**config.mk**
```make
export PLATFORM = asap7
export DESIGN_NAME = mem_arbiter
export DESIGN_NICKNAME = d
export VERILOG_FILES = /design/src/rtl/mem_arbiter_pkg.sv /design/src/rtl/mem_arbiter_rr_pick.sv /design/src/rtl/mem_arbiter.sv
export SDC_FILE = /design/constraint.sdc
export NUM_CORES = 1
export LEC_CHECK = 0
export ABC_CLOCK_PERIOD_IN_PS = 490
export BUFFER_PORTS_ARGS = -buffer_cell BUFx2_ASAP7_75t_R
export CAP_MARGIN = 5
export CORE_MARGIN = 2
export CORE_UTILIZATION = 44
export CORNER = WC
export DETAILED_ROUTE_END_ITERATION = 6
export PLACE_DENSITY_LB_ADDON = 0.12
export SYNTH_ARGS = -nofsm -noshare
export SYNTH_HDL_FRONTEND = slang
export SYNTH_SLANG_ARGS = --single-unit
```
**constraint.sdc**
```tcl
# times in ps, capacitances in fF
create_clock -name clk -period 490 [get_ports clk]
set_input_delay 24.5 -clock clk [delete_from_list [all_inputs] [get_ports clk]]
set_output_delay 24.5 -clock clk [all_outputs]
set_load 2 [all_outputs]
```
**src/rtl/mem_arbiter_pkg.sv**
```systemverilog
// ---------------------------------------------------------------------------
// mem_arbiter_pkg
// Shared definitions for the memory arbiter and future memory controllers:
// FSM state encodings and the helper that sizes requester-index fields.
// No ports (package).
// ---------------------------------------------------------------------------
package mem_arbiter_pkg;

  // Arbiter sequencing states. Encodings are fixed so that other memory
  // controllers can decode them in debug buses.
  typedef enum logic [1:0] {
    ST_IDLE   = 2'd0,
    ST_ACCESS = 2'd1,
    ST_RESP   = 2'd2
  } state_t;

  // Width of an index into n requesters. It is never less than 1 so that a
  // 1-requester build still has a legal vector.
  function automatic int idx_width(input int n);
    return (n > 1) ? $clog2(n) : 1;
  endfunction

endpackage

```
**src/rtl/mem_arbiter_rr_pick.sv**
```systemverilog
// ---------------------------------------------------------------------------
// rr_pick
// Combinational rotating-priority picker. It returns the first asserted
// request at or after ptr, wrapping from N-1 back to 0. With ptr tied to 0,
// it acts as a fixed lowest-index-wins picker.
// Ports:
//   req  in   N    request vector
//   ptr  in   IW   index that has highest priority this round
//   idx  out  IW   winning index (0 when any is low)
//   any  out  1    at least one request asserted
// ---------------------------------------------------------------------------
module rr_pick #(
  parameter int N  = 4,
  parameter int IW = 2
) (
  input  logic [N-1:0]  req,
  input  logic [IW-1:0] ptr,
  output logic [IW-1:0] idx,
  output logic          any
);

  int k;

  always_comb begin
    // NOTE: every combinational output gets a default before the loop, so no
    // path leaves it unassigned and no latch is inferred.
    idx = '0;
    any = 1'b0;
    k   = 0;
    for (int i = 0; i < N; i++) begin
      k = int'(ptr) + i;
      if (k >= N) k = k - N;
      if (!any && req[k]) begin
        any = 1'b1;
        idx = IW'(k);
      end
    end
  end

endmodule

```
**src/rtl/mem_arbiter.sv**
```systemverilog
// ---------------------------------------------------------------------------
// mem_arbiter
// Shares one single-port register-file memory (1-cycle read latency) among
// N_REQ requesters. Each grant runs one memory access, followed by a
// one-hot response pulse that carries the read data. The FSM sequence is
// IDLE -> ACCESS -> RESP -> (ACCESS | IDLE).
// Configuration macro: MEM_ARB_FIXED_PRIO_EN
//   defined   : fixed priority, lowest asserted index wins (no RR pointer)
//   undefined : round-robin, the just-served requester drops to lowest
//               priority
// Ports:
//   clk        in   1             rising-edge clock
//   rst        in   1             synchronous reset, active-high
//   req_valid  in   N_REQ         request pending per requester
//   req_we     in   N_REQ         1=write, 0=read per requester
//   req_addr   in   N_REQ*ADDR_W  packed addresses
//   req_wdata  in   N_REQ*DATA_W  packed write data
//   req_ready  out  N_REQ         one-hot accept pulse
//   rsp_valid  out  N_REQ         one-hot completion pulse
//   rsp_rdata  out  DATA_W        read data during a read response, else 0
//   mem_en     out  1             memory access strobe
//   mem_we     out  1             memory write enable
//   mem_addr   out  ADDR_W        memory address
//   mem_wdata  out  DATA_W        memory write data
//   mem_rdata  in   DATA_W        memory read data (cycle after a read)
// ---------------------------------------------------------------------------
module mem_arbiter
  import mem_arbiter_pkg::*;
#(
  parameter int N_REQ  = 4,
  parameter int ADDR_W = 4,
  parameter int DATA_W = 8
) (
  input  logic                     clk,
  input  logic                     rst,
  input  logic [N_REQ-1:0]         req_valid,
  input  logic [N_REQ-1:0]         req_we,
  input  logic [N_REQ*ADDR_W-1:0]  req_addr,
  input  logic [N_REQ*DATA_W-1:0]  req_wdata,
  output logic [N_REQ-1:0]         req_ready,
  output logic [N_REQ-1:0]         rsp_valid,
  output logic [DATA_W-1:0]        rsp_rdata,
  output logic                     mem_en,
  output logic                     mem_we,
  output logic [ADDR_W-1:0]        mem_addr,
  output logic [DATA_W-1:0]        mem_wdata,
  input  logic [DATA_W-1:0]        mem_rdata
);

  localparam int IDX_W = idx_width(N_REQ);
  localparam logic [IDX_W-1:0] LAST_IDX = IDX_W'(N_REQ - 1);

  state_t           state_q, state_d;
  logic [IDX_W-1:0] grant_q, grant_d;
  logic             rd_q, rd_d;        // served access was a read
  logic [IDX_W-1:0] pick_ptr;
  logic [IDX_W-1:0] pick_idx;
  logic             pick_any;
  logic             grant_valid;

  assign grant_valid = req_valid[grant_q];

  // One picker serves both arbitration points (IDLE and RESP). They are
  // mutually exclusive states.
  rr_pick #(
    .N  (N_REQ),
    .IW (IDX_W)
  ) u_pick (
    .req (req_valid),
    .ptr (pick_ptr),
    .idx (pick_idx),
    .any (pick_any)
  );

`ifdef MEM_ARB_FIXED_PRIO_EN
  assign pick_ptr = '0;
`else
  logic [IDX_W-1:0] ptr_q;

  // The pointer moves past the requester only when its access really happens.
  // As a result, a still-valid requester that was just served gets the lowest
  // priority at the re-arbitration in RESP.
  always_ff @(posedge clk) begin
    if (rst) begin
      ptr_q <= '0;
    end else if (state_q == ST_ACCESS && grant_valid) begin
      ptr_q <= (grant_q == LAST_IDX) ? '0 : grant_q + 1'b1;
    end
  end

  assign pick_ptr = ptr_q;
`endif

  // State register.
  always_ff @(posedge clk) begin
    // NOTE: sequential state uses non-blocking assignments, so all registers
    // update together from values sampled before the edge.
    if (rst) begin
      state_q <= ST_IDLE;
      grant_q <= '0;
      rd_q    <= 1'b0;
    end else begin
      state_q <= state_d;
      grant_q <= grant_d;
      rd_q    <= rd_d;
    end
  end

  // Next-state logic.
  always_comb begin
    state_d = state_q;
    grant_d = grant_q;
    rd_d    = rd_q;
    unique case (state_q)
      ST_IDLE: begin
        if (pick_any) begin
          grant_d = pick_idx;
          state_d = ST_ACCESS;
        end
      end
      ST_ACCESS: begin
        // A requester that withdraws before it is accepted loses its slot.
        if (grant_valid) begin
          rd_d    = ~req_we[grant_q];
          state_d = ST_RESP;
        end else begin
          state_d = ST_IDLE;
        end
      end
      ST_RESP: begin
        if (pick_any) begin
          grant_d = pick_idx;
          state_d = ST_ACCESS;
        end else begin
          state_d = ST_IDLE;
        end
      end
      default: state_d = ST_IDLE;
    endcase
  end

  // Output logic. Reset masks every output in the same cycle. This means an
  // access whose response would fall in the reset cycle never reports.
  always_comb begin
    req_ready = '0;
    rsp_valid = '0;
    rsp_rdata = '0;
    mem_en    = 1'b0;
    mem_we    = 1'b0;
    mem_addr  = '0;
    mem_wdata = '0;
    if (!rst) begin
      unique case (state_q)
        ST_ACCESS: begin
          req_ready[grant_q] = grant_valid;
          mem_en             = grant_valid;
          mem_we             = grant_valid & req_we[grant_q];
          mem_addr           = req_addr[int'(grant_q)*ADDR_W +: ADDR_W];
          mem_wdata          = req_wdata[int'(grant_q)*DATA_W +: DATA_W];
        end
        ST_RESP: begin
          rsp_valid[grant_q] = 1'b1;
          rsp_rdata          = rd_q ? mem_rdata : '0;
        end
        default: ;
      endcase
    end
  end

endmodule
```
**asap7_excerpts/config.mk**
```make
# Excerpt of asap7/config.mk
# The design's config.mk overrides what is set with ?=.
export DONT_USE_CELLS          = *x1p*_ASAP7* *xp*_ASAP7*
export DONT_USE_CELLS          += SDF* ICG*
export IO_PLACER_H             ?= M4
export IO_PLACER_V             ?= M5
export PLACE_DENSITY ?= 0.60
export MIN_ROUTING_LAYER       ?= M2
export MIN_CLK_ROUTING_LAYER   ?= M4
export MAX_ROUTING_LAYER       ?= M7
```
**asap7_excerpts/tech.lef**
```lef
# Excerpt of asap7/lef/asap7_tech_1x_201209.lef
LAYER M2
  TYPE ROUTING ;
  DIRECTION HORIZONTAL ;
  WIDTH 0.018 ;
  PITCH 0.045 0.036 ;
END M2
LAYER M3
  TYPE ROUTING ;
  DIRECTION VERTICAL ;
  PITCH 0.036 ;
  WIDTH 0.018 ;
END M3
LAYER M4
  TYPE ROUTING ;
  DIRECTION HORIZONTAL ;
  PITCH 0.048 ;
  WIDTH 0.024 ;
END M4
LAYER M5
  TYPE ROUTING ;
  DIRECTION VERTICAL ;
  PITCH 0.048 ;
  WIDTH 0.024 ;
END M5
LAYER M6
  TYPE ROUTING ;
  DIRECTION HORIZONTAL ;
  PITCH 0.064 ;
  WIDTH 0.032 ;
END M6
LAYER M7
  TYPE ROUTING ;
  DIRECTION VERTICAL ;
  PITCH 0.064 ;
  WIDTH 0.032 ;
  TYPE ROUTING ;
  DIRECTION VERTICAL ;
END M7
# Excerpt of asap7/lef/asap7sc7p5t_28_R_1x_220121a.lef
SITE asap7sc7p5t
  CLASS CORE ;
  SIZE 0.054 BY 0.270 ;
END asap7sc7p5t
```
**asap7_excerpts/setRC.tcl**
```tcl
# Excerpt of asap7/setRC.tcl
# Resistance in kohm and capacitance in fF, per um of wire. Final timing uses extracted values instead.
set_layer_rc -layer M2 -resistance 4.62311E-02 -capacitance 1.84542E-01
set_layer_rc -layer M3 -resistance 3.63251E-02 -capacitance 1.53955E-01
set_layer_rc -layer M4 -resistance 2.03083E-02 -capacitance 1.89434E-01
set_layer_rc -layer M5 -resistance 1.93005E-02 -capacitance 1.71593E-01
set_layer_rc -layer M6 -resistance 1.18619E-02 -capacitance 1.76146E-01
set_layer_rc -layer M7 -resistance 1.25311E-02 -capacitance 1.47030E-01
set_wire_rc -signal -resistance 3.23151E-02 -capacitance 1.73323E-01
set_wire_rc -clock -resistance 5.13971E-02 -capacitance 1.44549E-01
```
**asap7_excerpts/cells.lib**
```liberty
/* Parts of the Liberty data used for synthesis and timing (excerpt, values as in the source). It
   holds, for a selection of cell families, the type with the most total area after synthesis of run
   1. It also covers part of the worst setup path after layout of run 1. Some of that path's arcs
   have their delay table, in full. Where several tables fit an arc's edges, the slowest sets its
   delay; tables that set no delay on this path are left out. Units and nominal conditions, the same
   in each file, are given once. Everything else is left out. */
/* asap7/lib/NLDM/asap7sc7p5t_AO_RVT_SS_nldm_211120.lib.gz */
library (asap7sc7p5t_AO_RVT_SS_nldm_211120) {
  delay_model : table_lookup;
  capacitive_load_unit (1,ff);
  leakage_power_unit : "1pW";
  time_unit : "1ps";
  voltage_unit : "1V";
  nom_temperature : 100;
  nom_voltage : 0.63;
  operating_conditions (PVT_0P63V_100C) {
    process : 1;
    temperature : 100;
    voltage : 0.63;
  }
  lu_table_template (delay_template_7x7_x1) {
    variable_1 : input_net_transition;
    variable_2 : total_output_net_capacitance;
  }
  cell (AO21x1_ASAP7_75t_R) {
    area : 0.08748;
    leakage_power () {
      value : 1595.57;
    }
    pin (Y) {
      direction : output;
      function : "(A1 * A2) + (B)";
      timing () {
        related_pin : "B";
        timing_sense : positive_unate;
        timing_type : combinational;
        when : "(!A1 * A2)";
        cell_fall (delay_template_7x7_x1) {
          index_1 ("5, 10, 20, 40, 80, 160, 320");
          index_2 ("0.72, 1.44, 2.88, 5.76, 11.52, 23.04, 46.08");
          values ( \
            "31.2939, 35.9284, 43.8623, 58.3496, 86.4216, 142.189, 253.517", \
            "32.5565, 37.1781, 45.1118, 59.6041, 87.6796, 143.442, 254.774", \
            "34.9007, 39.5338, 47.4676, 61.9615, 90.0488, 145.816, 257.153", \
            "39.6074, 44.2429, 52.202, 66.7101, 94.7986, 150.574, 261.908", \
            "46.4002, 51.3717, 59.6695, 74.382, 102.516, 158.295, 269.628", \
            "56.1711, 61.4026, 69.9784, 84.9869, 113.421, 169.265, 280.581", \
            "69.7435, 75.4813, 84.6152, 100.108, 128.731, 184.926, 296.471" \
          );
        }
      }
    }
    pin (A1) {
      direction : input;
      capacitance : 0.514506;
      rise_capacitance : 0.514506;
      fall_capacitance : 0.50706;
    }
    pin (A2) {
      direction : input;
      capacitance : 0.528252;
      rise_capacitance : 0.528014;
      fall_capacitance : 0.528252;
    }
    pin (B) {
      direction : input;
      capacitance : 0.529141;
      rise_capacitance : 0.525341;
      fall_capacitance : 0.529141;
    }
  }
}
/* asap7/lib/NLDM/asap7sc7p5t_OA_RVT_SS_nldm_211120.lib.gz */
library (asap7sc7p5t_OA_RVT_SS_nldm_211120) {
  cell (OA211x2_ASAP7_75t_R) {
    area : 0.11664;
    leakage_power () {
      value : 2244.72;
    }
    pin (Y) {
      direction : output;
      function : "(A1 * B * C) + (A2 * B * C)";
    }
    pin (A1) {
      direction : input;
      capacitance : 0.452518;
      rise_capacitance : 0.450054;
      fall_capacitance : 0.452518;
    }
    pin (A2) {
      direction : input;
      capacitance : 0.481403;
      rise_capacitance : 0.481403;
      fall_capacitance : 0.480953;
    }
    pin (B) {
      direction : input;
      capacitance : 0.364942;
      rise_capacitance : 0.364942;
      fall_capacitance : 0.359935;
    }
    pin (C) {
      direction : input;
      capacitance : 0.375156;
      rise_capacitance : 0.375156;
      fall_capacitance : 0.368269;
    }
  }
}
/* asap7/lib/NLDM/asap7sc7p5t_SEQ_RVT_SS_nldm_220123.lib */
library (asap7sc7p5t_SEQ_RVT_SS_nldm_220123) {
  cell (DFFHQNx1_ASAP7_75t_R) {
    area : 0.2916;
    leakage_power () {
      value : 3148.24;
    }
    pin (QN) {
      direction : output;
      function : "IQN";
    }
    pin (CLK) {
      direction : input;
      capacitance : 0.446638;
      rise_capacitance : 0.446567;
      fall_capacitance : 0.446638;
    }
    pin (D) {
      direction : input;
      capacitance : 0.524726;
      rise_capacitance : 0.524726;
      fall_capacitance : 0.518657;
    }
    ff (IQN,IQNN) {
      clocked_on : "CLK";
      next_state : "!D";
    }
  }
}
/* asap7/lib/NLDM/asap7sc7p5t_SIMPLE_RVT_SS_nldm_211120.lib.gz */
library (asap7sc7p5t_SIMPLE_RVT_SS_nldm_211120) {
  lu_table_template (delay_template_7x7_x1) {
    variable_1 : input_net_transition;
    variable_2 : total_output_net_capacitance;
  }
  cell (AND2x2_ASAP7_75t_R) {
    area : 0.08748;
    leakage_power () {
      value : 2258.46;
    }
    pin (Y) {
      direction : output;
      function : "(A * B)";
      timing () {
        related_pin : "A";
        timing_sense : positive_unate;
        timing_type : combinational;
        cell_fall (delay_template_7x7_x1) {
          index_1 ("5, 10, 20, 40, 80, 160, 320");
          index_2 ("1.44, 2.88, 5.76, 11.52, 23.04, 46.08, 92.16");
          values ( \
            "29.7527, 34.4868, 42.5076, 57.0719, 85.2622, 141.189, 252.828", \
            "31.3607, 36.1011, 44.1189, 58.6922, 86.8876, 142.822, 254.451", \
            "34.9035, 39.6551, 47.6741, 62.2518, 90.4581, 146.419, 258.05", \
            "42.3114, 47.0452, 55.0957, 69.66, 97.8873, 153.835, 265.47", \
            "54.4402, 59.4088, 67.629, 82.23, 110.448, 166.352, 277.993", \
            "70.7507, 76.2048, 84.874, 99.809, 128.063, 183.918, 295.538", \
            "92.7815, 98.9218, 108.398, 123.932, 152.463, 208.434, 320.044" \
          );
        }
      }
    }
    pin (A) {
      direction : input;
      capacitance : 0.447496;
      rise_capacitance : 0.447496;
      fall_capacitance : 0.437154;
    }
    pin (B) {
      direction : input;
      capacitance : 0.490388;
      rise_capacitance : 0.489888;
      fall_capacitance : 0.490388;
    }
  }
}
```
== Cells and area after synthesis of run 1, for the excerpt's cell types ==
{| class="wikitable"
|+ Cells by type
! cell type !! number !! total area (um^2)
|-
| AND2x2 || 39 || 3.412
|-
| AO21x1 || 34 || 2.974
|-
| DFFHQNx1 || 7 || 2.041
|-
| OA211x2 || 14 || 1.633
|-
| types not in the excerpt (20) || 88 || 7.334
|-
| all cells || 182 || 17.394
|}

== Slew, load and delay along the final worst setup path of run 1 ==
Loads are pin plus wire capacitance. Wire resistance can move a delay away from a plain table lookup.

* Path type: flip-flop to output port
* Clock arrival at the launching flip-flop: 54.6 ps

{| class="wikitable"
|+ Arcs
! cell type !! timing arc !! edges !! input wire delay (ps) !! slew at the input (ps) !! load capacitance (fF) !! arc delay (ps) !! output arrival (ps)
|-
| DFFHQNx1 || CLK -> QN || rise -> fall || 0.0 || 23.7 || 3.86 || 103.4 || 158.0
|-
| BUFx2 || A -> Y || fall -> fall || 0.2 || 65.9 || 8.02 || 65.0 || 223.2
|-
| AND2x2 || A -> Y || fall -> fall || 1.2 || 50.6 || 0.58 || 42.7 || 267.1
|-
| AO21x1 || B -> Y || fall -> fall || 0.0 || 12.2 || 0.66 || 32.7 || 299.8
|-
| OR2x2 || B -> Y || fall -> fall || 0.1 || 15.1 || 0.46 || 33.9 || 333.7
|-
| OA211x2 || B -> Y || fall -> fall || 0.0 || 14.6 || 0.57 || 52.0 || 385.8
|-
| BUFx2 || A -> Y || fall -> fall || 0.0 || 20.3 || 2.21 || 35.4 || 421.3
|}

* Arrival time: 421.5 ps
* Required time: 465.5 ps
* Setup slack: 44.0 ps

==> metrics.md, run 1 <==
| Metric | Value |
|---|---|
| Status | `finished clean` |
| Slew @ Worst Pin | `approximately 120 ps` |
| Clk pin slew, worst setup/hold paths | `24 ps` |
| Post-synthesis area per instance | `0.0956 sq um` |
| Total track usage | `between 6 and 7%` |
| Slowest cell delay on critical path | `a little over 100 ps` |
| Post-DR vias/cell | `~5.8` |
| Critical path destination | `mem_wdata[5]` |
| RSZ-0062 raised after global routing | `false` |
| Warning count from the yosys run | `1` |
| Detail Route Antenna Nets | `0` |
| Period utilization | `between 90 and 100%` |
| Placement Setup Slack | `~100 ps` |
| # fillers | `around 250` |
| Final hold violations | `0` |
| Peak VDD IR | `approximately 1.1 mV` |
| CTS HTree Levels | `1` |
| Worst path bufs/invs | `2` |
| Setup slack, reg-to-reg | `130 ps` |
| CTS Root Buffer Type | `BUFx2` |
| Power, Total | `65.7 uW` |
| Setup TNS | `0 ps` |
| Final Worst Setup Slack | `roughly 44 ps` |
| Dpl cell area | `between 20 and 25 sq um` |
| Sequential cell area | `2.04 sq um` |
| Residual DRC count | `0` |
| Non-Filler Instances | `307` |
| Worst setup startpoint | `grant_q[1]$_SDFFE_PP0P_` |
| Setup CP Type | `flip-flop to primary output` |
| Largest driver fanout on the critical path | `14` |
| Clock latency on the worst-skew pair | `55 ps` |
| CP endpoint kind | `primary output` |
| Reg2Reg Capture Point | `pick_ptr[1]$_SDFFE_PP0P_` |
| Area occupied by multi-input gates | `between 10 and 15 sq um` |
| Crit path depth | `6` |
| DR WL/cell | `1.80 um` |
| Num ports | `96` |
| R2R depth | `5` |
| Top Family by Delay on Critical Path | `flip-flops` |
| Rows | `22` |
| Clock skew | `~2.8 ps` |
| CP required | `between 400 and 500 ps` |
| CP Launch Type | `flip-flop` |
| Synth area leaders | `AND2x2 20%, AO21x1 17%, DFFHQNx1 12%` |
| Die H | `approximately 10 um` |
| Largest net degree at the start of global routing | `20` |
| Tmin final | `about 450 ps` |
| Area leader, netlist | `AND2x2` |
| Synthesized cell area | `17.4 sq um` |
| CTS tree | `done` |
| Clock sinks | `7` |
| Sequential-to-total area share from yosys stat | `11.7%` |
| Vias in the first global route | `1,583` |
| Most frequent cells in the layout | `106 x BUFx2, 39 x AND2x2, 34 x AO21x1, 15 x OR2x2, 14 x OA211x2` |
| Slew HR | `a little under two thirds` |
| Die Area | `around 110 sq um` |
| Post-DP HPWL | `approximately 480 um` |
| Setup-failing EPs final | `0` |
| Core area | `roughly 37 sq um` |
| Layout net count | `330` |
| Most common cell on crit path | `BUFx2` |
| CTS Buffer Depth | `2` |
| Max-slew violation count | `0` |
| Power Density | `between 2000 and 3000 nW/um^2` |
| DP Cell Count | `about 300` |
| Post-route design area | `about 24 sq um` |
| P_leak | `about 0.34 uW` |
| RePlAce Congestion | `0.535` |
| Synth Register Bits | `7` |
| Synthesized Nets | `248` |
| Hold WC Path Type | `input port to flip-flop` |
| Max cap viols | `0` |
| Num CTS Buffers | `3` |
| Routed WL | `around 550 um` |
| Synth unique cells | `24` |
| Slowest stage cell on the critical path | `DFFHQNx1` |
| Initial core utilization | `between 40% and 50%` |
| Post-CTS setup buffer count | `0` |
| Ant. Diodes | `0` |
| Post-synth top area share | `between 10% and 20%` |
| Layout cell share with drive strength beyond 1 | `67.7%` |
| Max Clock Freq | `2240 MHz` |
| Post-CTS Hold Buffers | `0` |
| Crit path arrival time | `422 ps` |
| Vias | `~1,800` |
| PostCTS Resize Cnt | `0` |
| Total global routing overflow | `0` |
| First-pass GRT wire length | `847 um` |
| DR pass1 iterations | `3` |
| Crit-path cells | `BUFx2 -> AND2x2 -> AO21x1 -> OR2x2 -> OA211x2 -> BUFx2` |
| Commonest non-fill, non-tap cell in the layout | `BUFx2` |
| Initial drt markers | `64` |
| Die width | `10.3 um` |
| PortBufs | `between 90 and 100` |
| Area Overhead vs Synth | `40.7%` |
| Reg2reg start | `grant_q[1]$_SDFFE_PP0P_` |
| Cells after synthesis | `~180` |
flip-flops by register name, summed over array words and instances, names as in the netlist:
signal    cells
rd_q          1
pick_ptr      2
grant_q       2
state_q       2
worst reg2reg max path, delay by kind of cell, from the launching register on:
kind / cells / stage delay, ps
AND/OR/NAND/NOR: 2 / 98
AO/OA/AOI/OAI: 3 / 140
flip-flops: 1 / 103
routing by layer:
| metal | wire, um | up-vias | share of wire, % | global-route usage (%) |
|---|---|---|---|---|
| M6 | 0 | 0 | 0 | 0 |
| M2 | 209 | 848 | 38 | 12.5 |
| M1 | - | 765 | - | - |
| M5 | 52 | 0 | 9.4 | 3.97 |
| M3 | 199 | 134 | 36 | 9.09 |
| M4 | 93 | 39 | 17 | 4.98 |
| M7 | 0 | - | 0 | 0 |
logic make-up after synthesis:
family / count (synthesis) / share of synthesized area (%)
buffers and inverters: 39 / 14.8
DFF: 7 / 11.7
xor gates and xnor gates: 1 / 0.922
and+or+nand+nor: 79 / 40.2
AOI/OAI and AO/OA: 56 / 32.4
area by class of cell:
class,count,share of cell area (%)
multi-input combinational,136,52.3
tap,44,5.24
clock buffer,4,1.19
timing repair buffer,102,30.4
sequential,7,8.34
inverter,14,2.56
cells in the mapped netlist, drive strengths merged:
| master | count |
|---|---|
| AND2 | 39 |
| AND3 | 12 |
| AO21 | 34 |
| AO221 | 1 |
| AO32 | 2 |
| AOI21 | 1 |
| AOI211 | 1 |
| AOI22 | 1 |
| BUF | 25 |
| DFFHQN | 7 |
| INV | 14 |
| NAND2 | 2 |
| NOR2 | 5 |
| OA21 | 1 |
| OA211 | 14 |
| OAI21 | 1 |
| OR2 | 15 |
| OR3 | 5 |
| OR4 | 1 |
| XOR2 | 1 |
through the flow:
stage	utilization, %	hold WS (ps)
finish	66.3	5.77
global route	66.3	3.90
CTS	66.3	5.61
detailed placement	65.5	66.9
global placement	65.5	67.2
floorplan	-	62.0
worst min path at each step:
stage | end | cells after the start | start
floorplan | grant_q[0]$_SDFFE_PP0P_ | 2 | rst
global placement | grant_q[0]$_SDFFE_PP0P_ | 2 | rst
detailed placement | grant_q[0]$_SDFFE_PP0P_ | 2 | rst
CTS | grant_q[0]$_SDFFE_PP0P_ | 2 | rst
global route | grant_q[0]$_SDFFE_PP0P_ | 2 | rst
finish | grant_q[0]$_SDFFE_PP0P_ | 2 | rst
report_power, final:
part	internal, uW	leakage, uW	switching (uW)
sequential	15.1	0.0190	1.48
combinational	22.2	0.314	15.3
clock	6.39	0.00377	4.97
total	43.7	0.337	21.7
Power figures use the tool's default switching activity.
==> inputs of run 2 (changes only) <==
- BUFFER_PORTS_ARGS: -buffer_cell BUFx2_ASAP7_75t_R -> not set
- CORE_UTILIZATION: 44 -> 30
- DONT_BUFFER_PORTS: not set -> 1
- SYNTH_HIERARCHICAL: not set -> 1
- SYNTH_MINIMUM_KEEP_SIZE: not set -> 0
==> run 2 against run 1 <==
Against the previous run: total power shrank 5.7%; register-to-register slack lost 9 ps; maximum frequency shrank 0.99%; via count shrank 14%; largest cell class unchanged; critical endpoint is now mem_wdata[0]; global-route usage shrank 1.2 points.
==> metrics.md, run 2 <==
| Metric | Value |
|---|---|
| Core area | `58.0 sq um (was 36.9 sq um)` |
| Synth area leaders | `AO21x1 14%, AND2x2 13%, OA211x2 12% (was AND2x2 20%, AO21x1 17%, DFFHQNx1 12%)` |
| Synthesized cell area | `17.9 sq um (was 17.4 sq um)` |
| Synthesized Nets | `246 (was 248)` |
| Clk pin slew, worst setup/hold paths | `25 ps (was 24 ps)` |
| Post-synth top cells | `28 x AO21x1, 26 x AND2x2, 19 x OA211x2 (was 39 x AND2x2, 34 x AO21x1, 21 x BUFx2)` |
| Ys async rst share | `0% (unchanged)` |
| Vias in the first global route | `1,512 (was 1,583)` |
| DR WL M3 | `231 um (was 199 um)` |
| Period utilization | `91.9% (was 91.0%)` |
| Num ports | `96 (unchanged)` |
| DR pass1 iterations | `3 (unchanged)` |
| Slew @ Worst Pin | `120 ps (was 116 ps)` |
| Final hold violations | `0 (unchanged)` |
| M2 wire length | `169 um (was 209 um)` |
| Most frequent cells in the layout | `28 x AO21x1, 26 x AND2x2, 19 x OA211x2, 15 x AND3x1, 13 x OR2x2 (was 106 x BUFx2, 39 x AND2x2, 34 x AO21x1, 15 x OR2x2, 14 x OA211x2)` |
| Slew HR | `62.4% (was 63.8%)` |
| Rows | `28 (was 22)` |
| Dpl cell area | `17.2 sq um (was 24.2 sq um)` |
| Post-synth top area share | `13.7% (was 19.6%)` |
| CTS Root Buffer Type | `BUFx2 (unchanged)` |
| Post-CTS setup buffer count | `0 (unchanged)` |
| Crit path arrival time | `426 ps (was 422 ps)` |
| Layout net count | `229 (was 330)` |
| Routed WL | `585 um (was 553 um)` |
| Synth Register Bits | `7 (unchanged)` |
| DP Cell Count | `211 (was 303)` |
| Clock sinks | `7 (unchanged)` |
| Power Density | `3490 nW/um^2 (was 2690 nW/um^2)` |
| Power, Total | `61.9 uW (was 65.7 uW)` |
| Die width | `11.7 um (was 10.3 um)` |
| Synth unique cells | `27 (was 24)` |
| Hold WC Path Type | `input port to flip-flop (unchanged)` |
| Main synth FF type | `DFFHQNx1 (unchanged)` |
| Routed wl M4 | `82 um (was 93 um)` |
| CTS tree | `done (unchanged)` |
| Largest driver fanout on the critical path | `32 (was 14)` |
| Max-slew violation count | `0 (unchanged)` |
| CP endpoint kind | `primary output (unchanged)` |
| Warning count from the yosys run | `33 (was 1)` |
| Area Overhead vs Synth | `-1.05% (was 40.7%)` |
| Total global routing overflow | `0 (unchanged)` |
| Post-route design area | `17.7 sq um (was 24.5 sq um)` |
| RSZ-0062 raised after global routing | `false (unchanged)` |
| Vias | `1,533 (was 1,786)` |
| CTS Buffer Depth | `2 (unchanged)` |
| Setup TNS | `0 ps (unchanged)` |
| Hold Slack | `3.88 ps (was 5.77 ps)` |
| Post-DR vias/cell | `7.03 (was 5.82)` |
| First-pass GRT wire length | `849 um (was 847 um)` |
| Tmin final | `451 ps (was 446 ps)` |
| P_leak | `0.195 uW (was 0.337 uW)` |
| Initial drt markers | `31 (was 64)` |
| Peak VDD IR | `0.663 mV (was 1.14 mV)` |
| Max cap viols | `0 (unchanged)` |
| PortBufs | `0 (was 95)` |
| Layout cell share with drive strength beyond 1 | `45.7% (was 67.7%)` |
| PostCTS Resize Cnt | `0 (unchanged)` |
| Num CTS Buffers | `3 (unchanged)` |
| Clock skew | `2.72 ps (was 2.84 ps)` |
| Status | `finished clean (unchanged)` |
| Ant. Diodes | `0 (unchanged)` |
| Max Clock Freq | `2220 MHz (was 2240 MHz)` |
| # fillers | `303 (was 252)` |
| Largest net degree at the start of global routing | `33 (was 20)` |
| CP Launch Type | `flip-flop (unchanged)` |
| Post-synthesis area per instance | `0.0996 sq um (was 0.0956 sq um)` |
| Die Area | `138 sq um (was 106 sq um)` |
| Clock latency on the worst-skew pair | `55 ps (about the same)` |
| Detail Route Antenna Nets | `0 (unchanged)` |
| Commonest non-fill, non-tap cell in the layout | `AO21x1 (was BUFx2)` |
| Post-CTS Hold Buffers | `3 (was 0)` |
| Cells after synthesis | `180 (was 182)` |
| Most common cell in the netlist | `AO21x1 (was AND2x2)` |
| Sequential-to-total area share from yosys stat | `11.4% (was 11.7%)` |
| CP required | `466 ps (about the same)` |
| Setup-failing EPs final | `0 (unchanged)` |
| CTS HTree Levels | `1 (unchanged)` |
| RePlAce Congestion | `0.523 (was 0.535)` |
| Area leader, netlist | `AO21x1 (was AND2x2)` |
| Die H | `11.7 um (was 10.3 um)` |
| Residual DRC count | `0 (unchanged)` |
| Total track usage | `4.91% (was 6.09%)` |
| Setup CP Type | `flip-flop to primary output (unchanged)` |
| DR WL/cell | `2.68 um (was 1.80 um)` |
| Post-DP HPWL | `490 um (was 480 um)` |
| Initial core utilization | `30.9% (was 47.2%)` |
| Top sig layer | `M5 (unchanged)` |
| Non-Filler Instances | `218 (was 307)` |
-- run 2: cell types whose count changed in the layout (fill, tap and decap cells not counted), moves of 3 or more --
cell / before / now
AND3x1: 12 / 15
BUFx2: 106 / 11
OR3x1: 5 / 1
OA211x2: 14 / 19
AO21x1: 34 / 28
AND2x2: 39 / 26
-- run 2: cell type report --
type / count / area [sq um] / share of cell area (%)
Clock buffer: 4 / 0.292 / 1.64
Timing Repair Buffer: 8 / 0.598 / 3.37
Inverter: 14 / 0.642 / 3.62
Sequential cell: 7 / 2.06 / 11.6
Multi-Input combinational cell: 129 / 12.5 / 70.6
Tap cell: 56 / 1.63 / 9.20
-- run 2: per-layer routing --
layer / vias to the layer above / track usage, %
M7: - / 0
M6: 0 / 0
M5: 0 / 4.56
M4: 67 / 3.42
M3: 135 / 8.40
M2: 755 / 8.24
M1: 576 / -
-- run 2: cell families after synthesis --
kind of cell / after synthesis / synth area share (%)
flip-flops: 7 / 11.4
XOR/XNOR: 1 / 0.894
buffers and inverters: 44 / 18.8
AND/OR/NAND/NOR: 71 / 35.8
AO/OA/AOI/OAI: 57 / 33.2
-- run 2: path summary, 6_finish.rpt --
kind | slack [ps] | end | cells after the start | from
worst max-delay path | 39 | mem_wdata[0] | 5 | grant_q[0]$_SDFFE_PP0P_
worst min-delay path | 4 | grant_q[0]$_SDFFE_PP0P_ | 2 | req_valid[0]
worst max register to register | 121 | pick_ptr[0]$_SDFFE_PP0P_ | 4 | grant_q[1]$_SDFFE_PP0P_
worst min register to register | 144 | grant_q[0]$_SDFFE_PP0P_ | 2 | state_q[0]$_SDFFE_PP0P_
-- run 2: critical path: stages (launching register included) --
cell and delay (ps):
DFFHQNx2 115, BUFx3 73, AND2x2 51, AO21x1 32
OR2x2 33, OA211x2 60
-- run 2: per-stage QoR --
step,utilization [%],setup WS (ps)
floorplan,-,141
global placement,29.7,109
detailed placement,29.7,105
CTS,30.6,39.5
global route,30.6,25.8
finish,30.6,39.5
-- run 2: power by group --
part | internal, uW | switching, uW
logic | 17.4 | 16.3
clock network | 6.40 | 5.33
registers | 15.3 | 0.952
total | 39.1 | 22.6
==> inputs of run 3 (changes only) <==
- CORE_ASPECT_RATIO: not set -> 0.9
==> run 3 against run 2 <==
Against the previous run: die area hardly changed; via count is 2.6% lower; first-iteration DRC count stayed put; core utilization is 0.37 points higher; setup slack worse by 8.7 ps; design area is 1.4% lower; maximum frequency is 1.9% lower; critical endpoint is now mem_wdata[5]; highest routed layer unchanged.
==> metrics.md, run 3 (synthesis gave the netlist of run 2 again) <==
| Metric | Value |
|---|---|
| Slowest cell delay on critical path | `133 ps (was 115 ps)` |
| Clk pin slew, worst setup/hold paths | `23 ps (was 25 ps)` |
| Total global routing overflow | `0 (unchanged)` |
| CTS HTree Levels | `1 (unchanged)` |
| Slew @ Worst Pin | `151 ps (was 120 ps)` |
| P_leak | `0.194 uW (was 0.195 uW)` |
| CP Launch Type | `flip-flop (unchanged)` |
| Layout cell share with drive strength beyond 1 | `45.0% (was 45.7%)` |
| Crit path arrival time | `435 ps (was 426 ps)` |
| M2 wire length | `183 um (was 169 um)` |
| Die Area | `138 sq um (about the same)` |
| CP required | `466 ps (about the same)` |
| Initial core utilization | `31.7% (was 30.9%)` |
| Clock latency on the worst-skew pair | `55 ps (about the same)` |
| Residual DRC count | `0 (unchanged)` |
| First-pass GRT wire length | `811 um (was 849 um)` |
| Max-slew violation count | `0 (unchanged)` |
| Num CTS Buffers | `3 (unchanged)` |
| RePlAce Congestion | `0.537 (was 0.523)` |
| Rows | `26 (was 28)` |
| DR pass1 iterations | `3 (unchanged)` |
| Setup TNS | `0 ps (unchanged)` |
| Core area | `56.5 sq um (was 58.0 sq um)` |
| Final hold violations | `0 (unchanged)` |
| Ant. Diodes | `0 (unchanged)` |
| Tmin final | `459 ps (was 451 ps)` |
| Sequential share of power | `27.3% (was 26.3%)` |
| Most frequent cells in the layout | `28 x AO21x1, 26 x AND2x2, 19 x OA211x2, 15 x AND3x1, 13 x OR2x2 (unchanged)` |
| Placement Setup Slack | `92.9 ps (was 105 ps)` |
| CTS tree | `done (unchanged)` |
| Sequential cell area | `2.06 sq um (unchanged)` |
| Commonest non-fill, non-tap cell in the layout | `AO21x1 (unchanged)` |
| Total track usage | `4.71% (was 4.91%)` |
| Die H | `11.3 um (was 11.7 um)` |
| Sw Ratio | `36.3% (was 36.5%)` |
| DR WL/cell | `2.67 um (was 2.68 um)` |
| Max cap viols | `0 (unchanged)` |
| Clock sinks | `7 (unchanged)` |
| Finished Core Util | `31.0% (was 30.6%)` |
| Final Worst Setup Slack | `30.8 ps (was 39.5 ps)` |
| Clock skew | `3.74 ps (was 2.72 ps)` |
| CTS Buffer Depth | `2 (unchanged)` |
| Routed WL | `567 um (was 585 um)` |
| Max Clock Freq | `2180 MHz (was 2220 MHz)` |
| Clock Power Share | `18.6% (was 18.9%)` |
| Area occupied by multi-input gates | `12.5 sq um (unchanged)` |
| Routed wl M4 | `105 um (was 82 um)` |
| Combinational power share | `54.1% (was 54.8%)` |
| Setup-failing EPs final | `0 (unchanged)` |
| RSZ-0062 raised after global routing | `false (unchanged)` |
| Layout net count | `227 (was 229)` |
| Initial drt markers | `31 (unchanged)` |
| Area Overhead vs Synth | `-2.44% (was -1.05%)` |
| Slew HR | `52.9% (was 62.4%)` |
| Internal Dissipation | `38.9 uW (was 39.1 uW)` |
| Crit-path cells | `BUFx3 -> AND2x2 -> AO21x1 -> OR2x2 -> OA211x2 (unchanged)` |
| Num ports | `96 (unchanged)` |
| CTS Root Buffer Type | `BUFx2 (unchanged)` |
| Die width | `12.1 um (was 11.7 um)` |
| # fillers | `276 (was 303)` |
| Peak VDD IR | `0.524 mV (was 0.663 mV)` |
| Power Density | `3500 nW/um^2 (was 3490 nW/um^2)` |
| PortBufs | `0 (unchanged)` |
| Hold WC Path Type | `input port to flip-flop (unchanged)` |
| Period utilization | `93.7% (was 91.9%)` |
| Vias in the first global route | `1,451 (was 1,512)` |
| Worst path bufs/invs | `1 (unchanged)` |
| Status | `finished clean (unchanged)` |
| Post-DR vias/cell | `7.04 (was 7.03)` |
| Largest net degree at the start of global routing | `27 (was 33)` |
| PostCTS Resize Cnt | `0 (unchanged)` |
| Slowest stage cell on the critical path | `DFFHQNx2 (unchanged)` |
| Top Family by Delay on Critical Path | `flip-flops (unchanged)` |
| Setup CP Type | `flip-flop to primary output (unchanged)` |
| Detail Route Antenna Nets | `0 (unchanged)` |
| CP endpoint kind | `primary output (unchanged)` |
| Post-DP HPWL | `482 um (was 490 um)` |
| Largest driver fanout on the critical path | `25 (was 32)` |
| Net switching power | `22.2 uW (was 22.6 uW)` |
| DR WL M3 | `207 um (was 231 um)` |
| Vias | `1,493 (was 1,533)` |
run 3: what timing repair did:
action,CTS,global route
hold buffers,3,0
endpoints found under the hold margin,2,0
setup buffers,0,0
run 3: power by group through the flow:
stage                     combinational (uW)  clock (uW)  sequential (uW)
after floorplan                         36.5           0             16.4
after global placement                  32.5           0             17.1
after detailed placement                32.9           0             17.2
after CTS                               33.3        11.4             16.8
after global routing                    35.0        11.9             16.8
final                                   33.1        11.4             16.7
run 3: stage by stage:
| step | power, uW | cell area [sq um] | hold WS [ps] | cells |
|---|---|---|---|---|
| 2_1_floorplan | 52.9 | 17.9 | 55.0 | 180 |
| 3_3_place_gp | 49.7 | 17.0 | 21.3 | 205 |
| 3_5_place_dp | 50.1 | 17.0 | 21.3 | 205 |
| 4_1_cts | 61.5 | 17.5 | 6.94 | 212 |
| 5_1_grt | 63.7 | 17.5 | 7.10 | 212 |
| 6_report | 61.3 | 17.5 | 7.64 | 212 |
run 3: final cells by class:
class | count | area share [%]
inverter | 14 | 3.67
timing repair buffer | 6 | 2.67
tap | 52 | 8.67
clock buffer | 4 | 1.67
sequential | 7 | 11.8
multi-input combinational | 129 | 71.6
run 3: layer usage:
metal	part of all wire (%)	global-route usage, %	up-vias
M1	-	-	572
M2	32	8.06	737
M3	37	7.51	140
M4	19	4.30	44
M5	13	3.84	0
M6	0	0	0
M7	0	0	-
run 3: worst paths after layout:
| check | from | to | slack [ps] | cells past startpoint |
|---|---|---|---|---|
| min | req_valid[0] | grant_q[0]$_SDFFE_PP0P_ | 8 | 2 |
| min reg2reg | state_q[0]$_SDFFE_PP0P_ | state_q[0]$_SDFFE_PP0P_ | 122 | 2 |
| max | grant_q[0]$_SDFFE_PP0P_ | mem_wdata[5] | 31 | 5 |
| max reg2reg | grant_q[0]$_SDFFE_PP0P_ | rd_q$_SDFFE_PP0P_ | 110 | 5 |
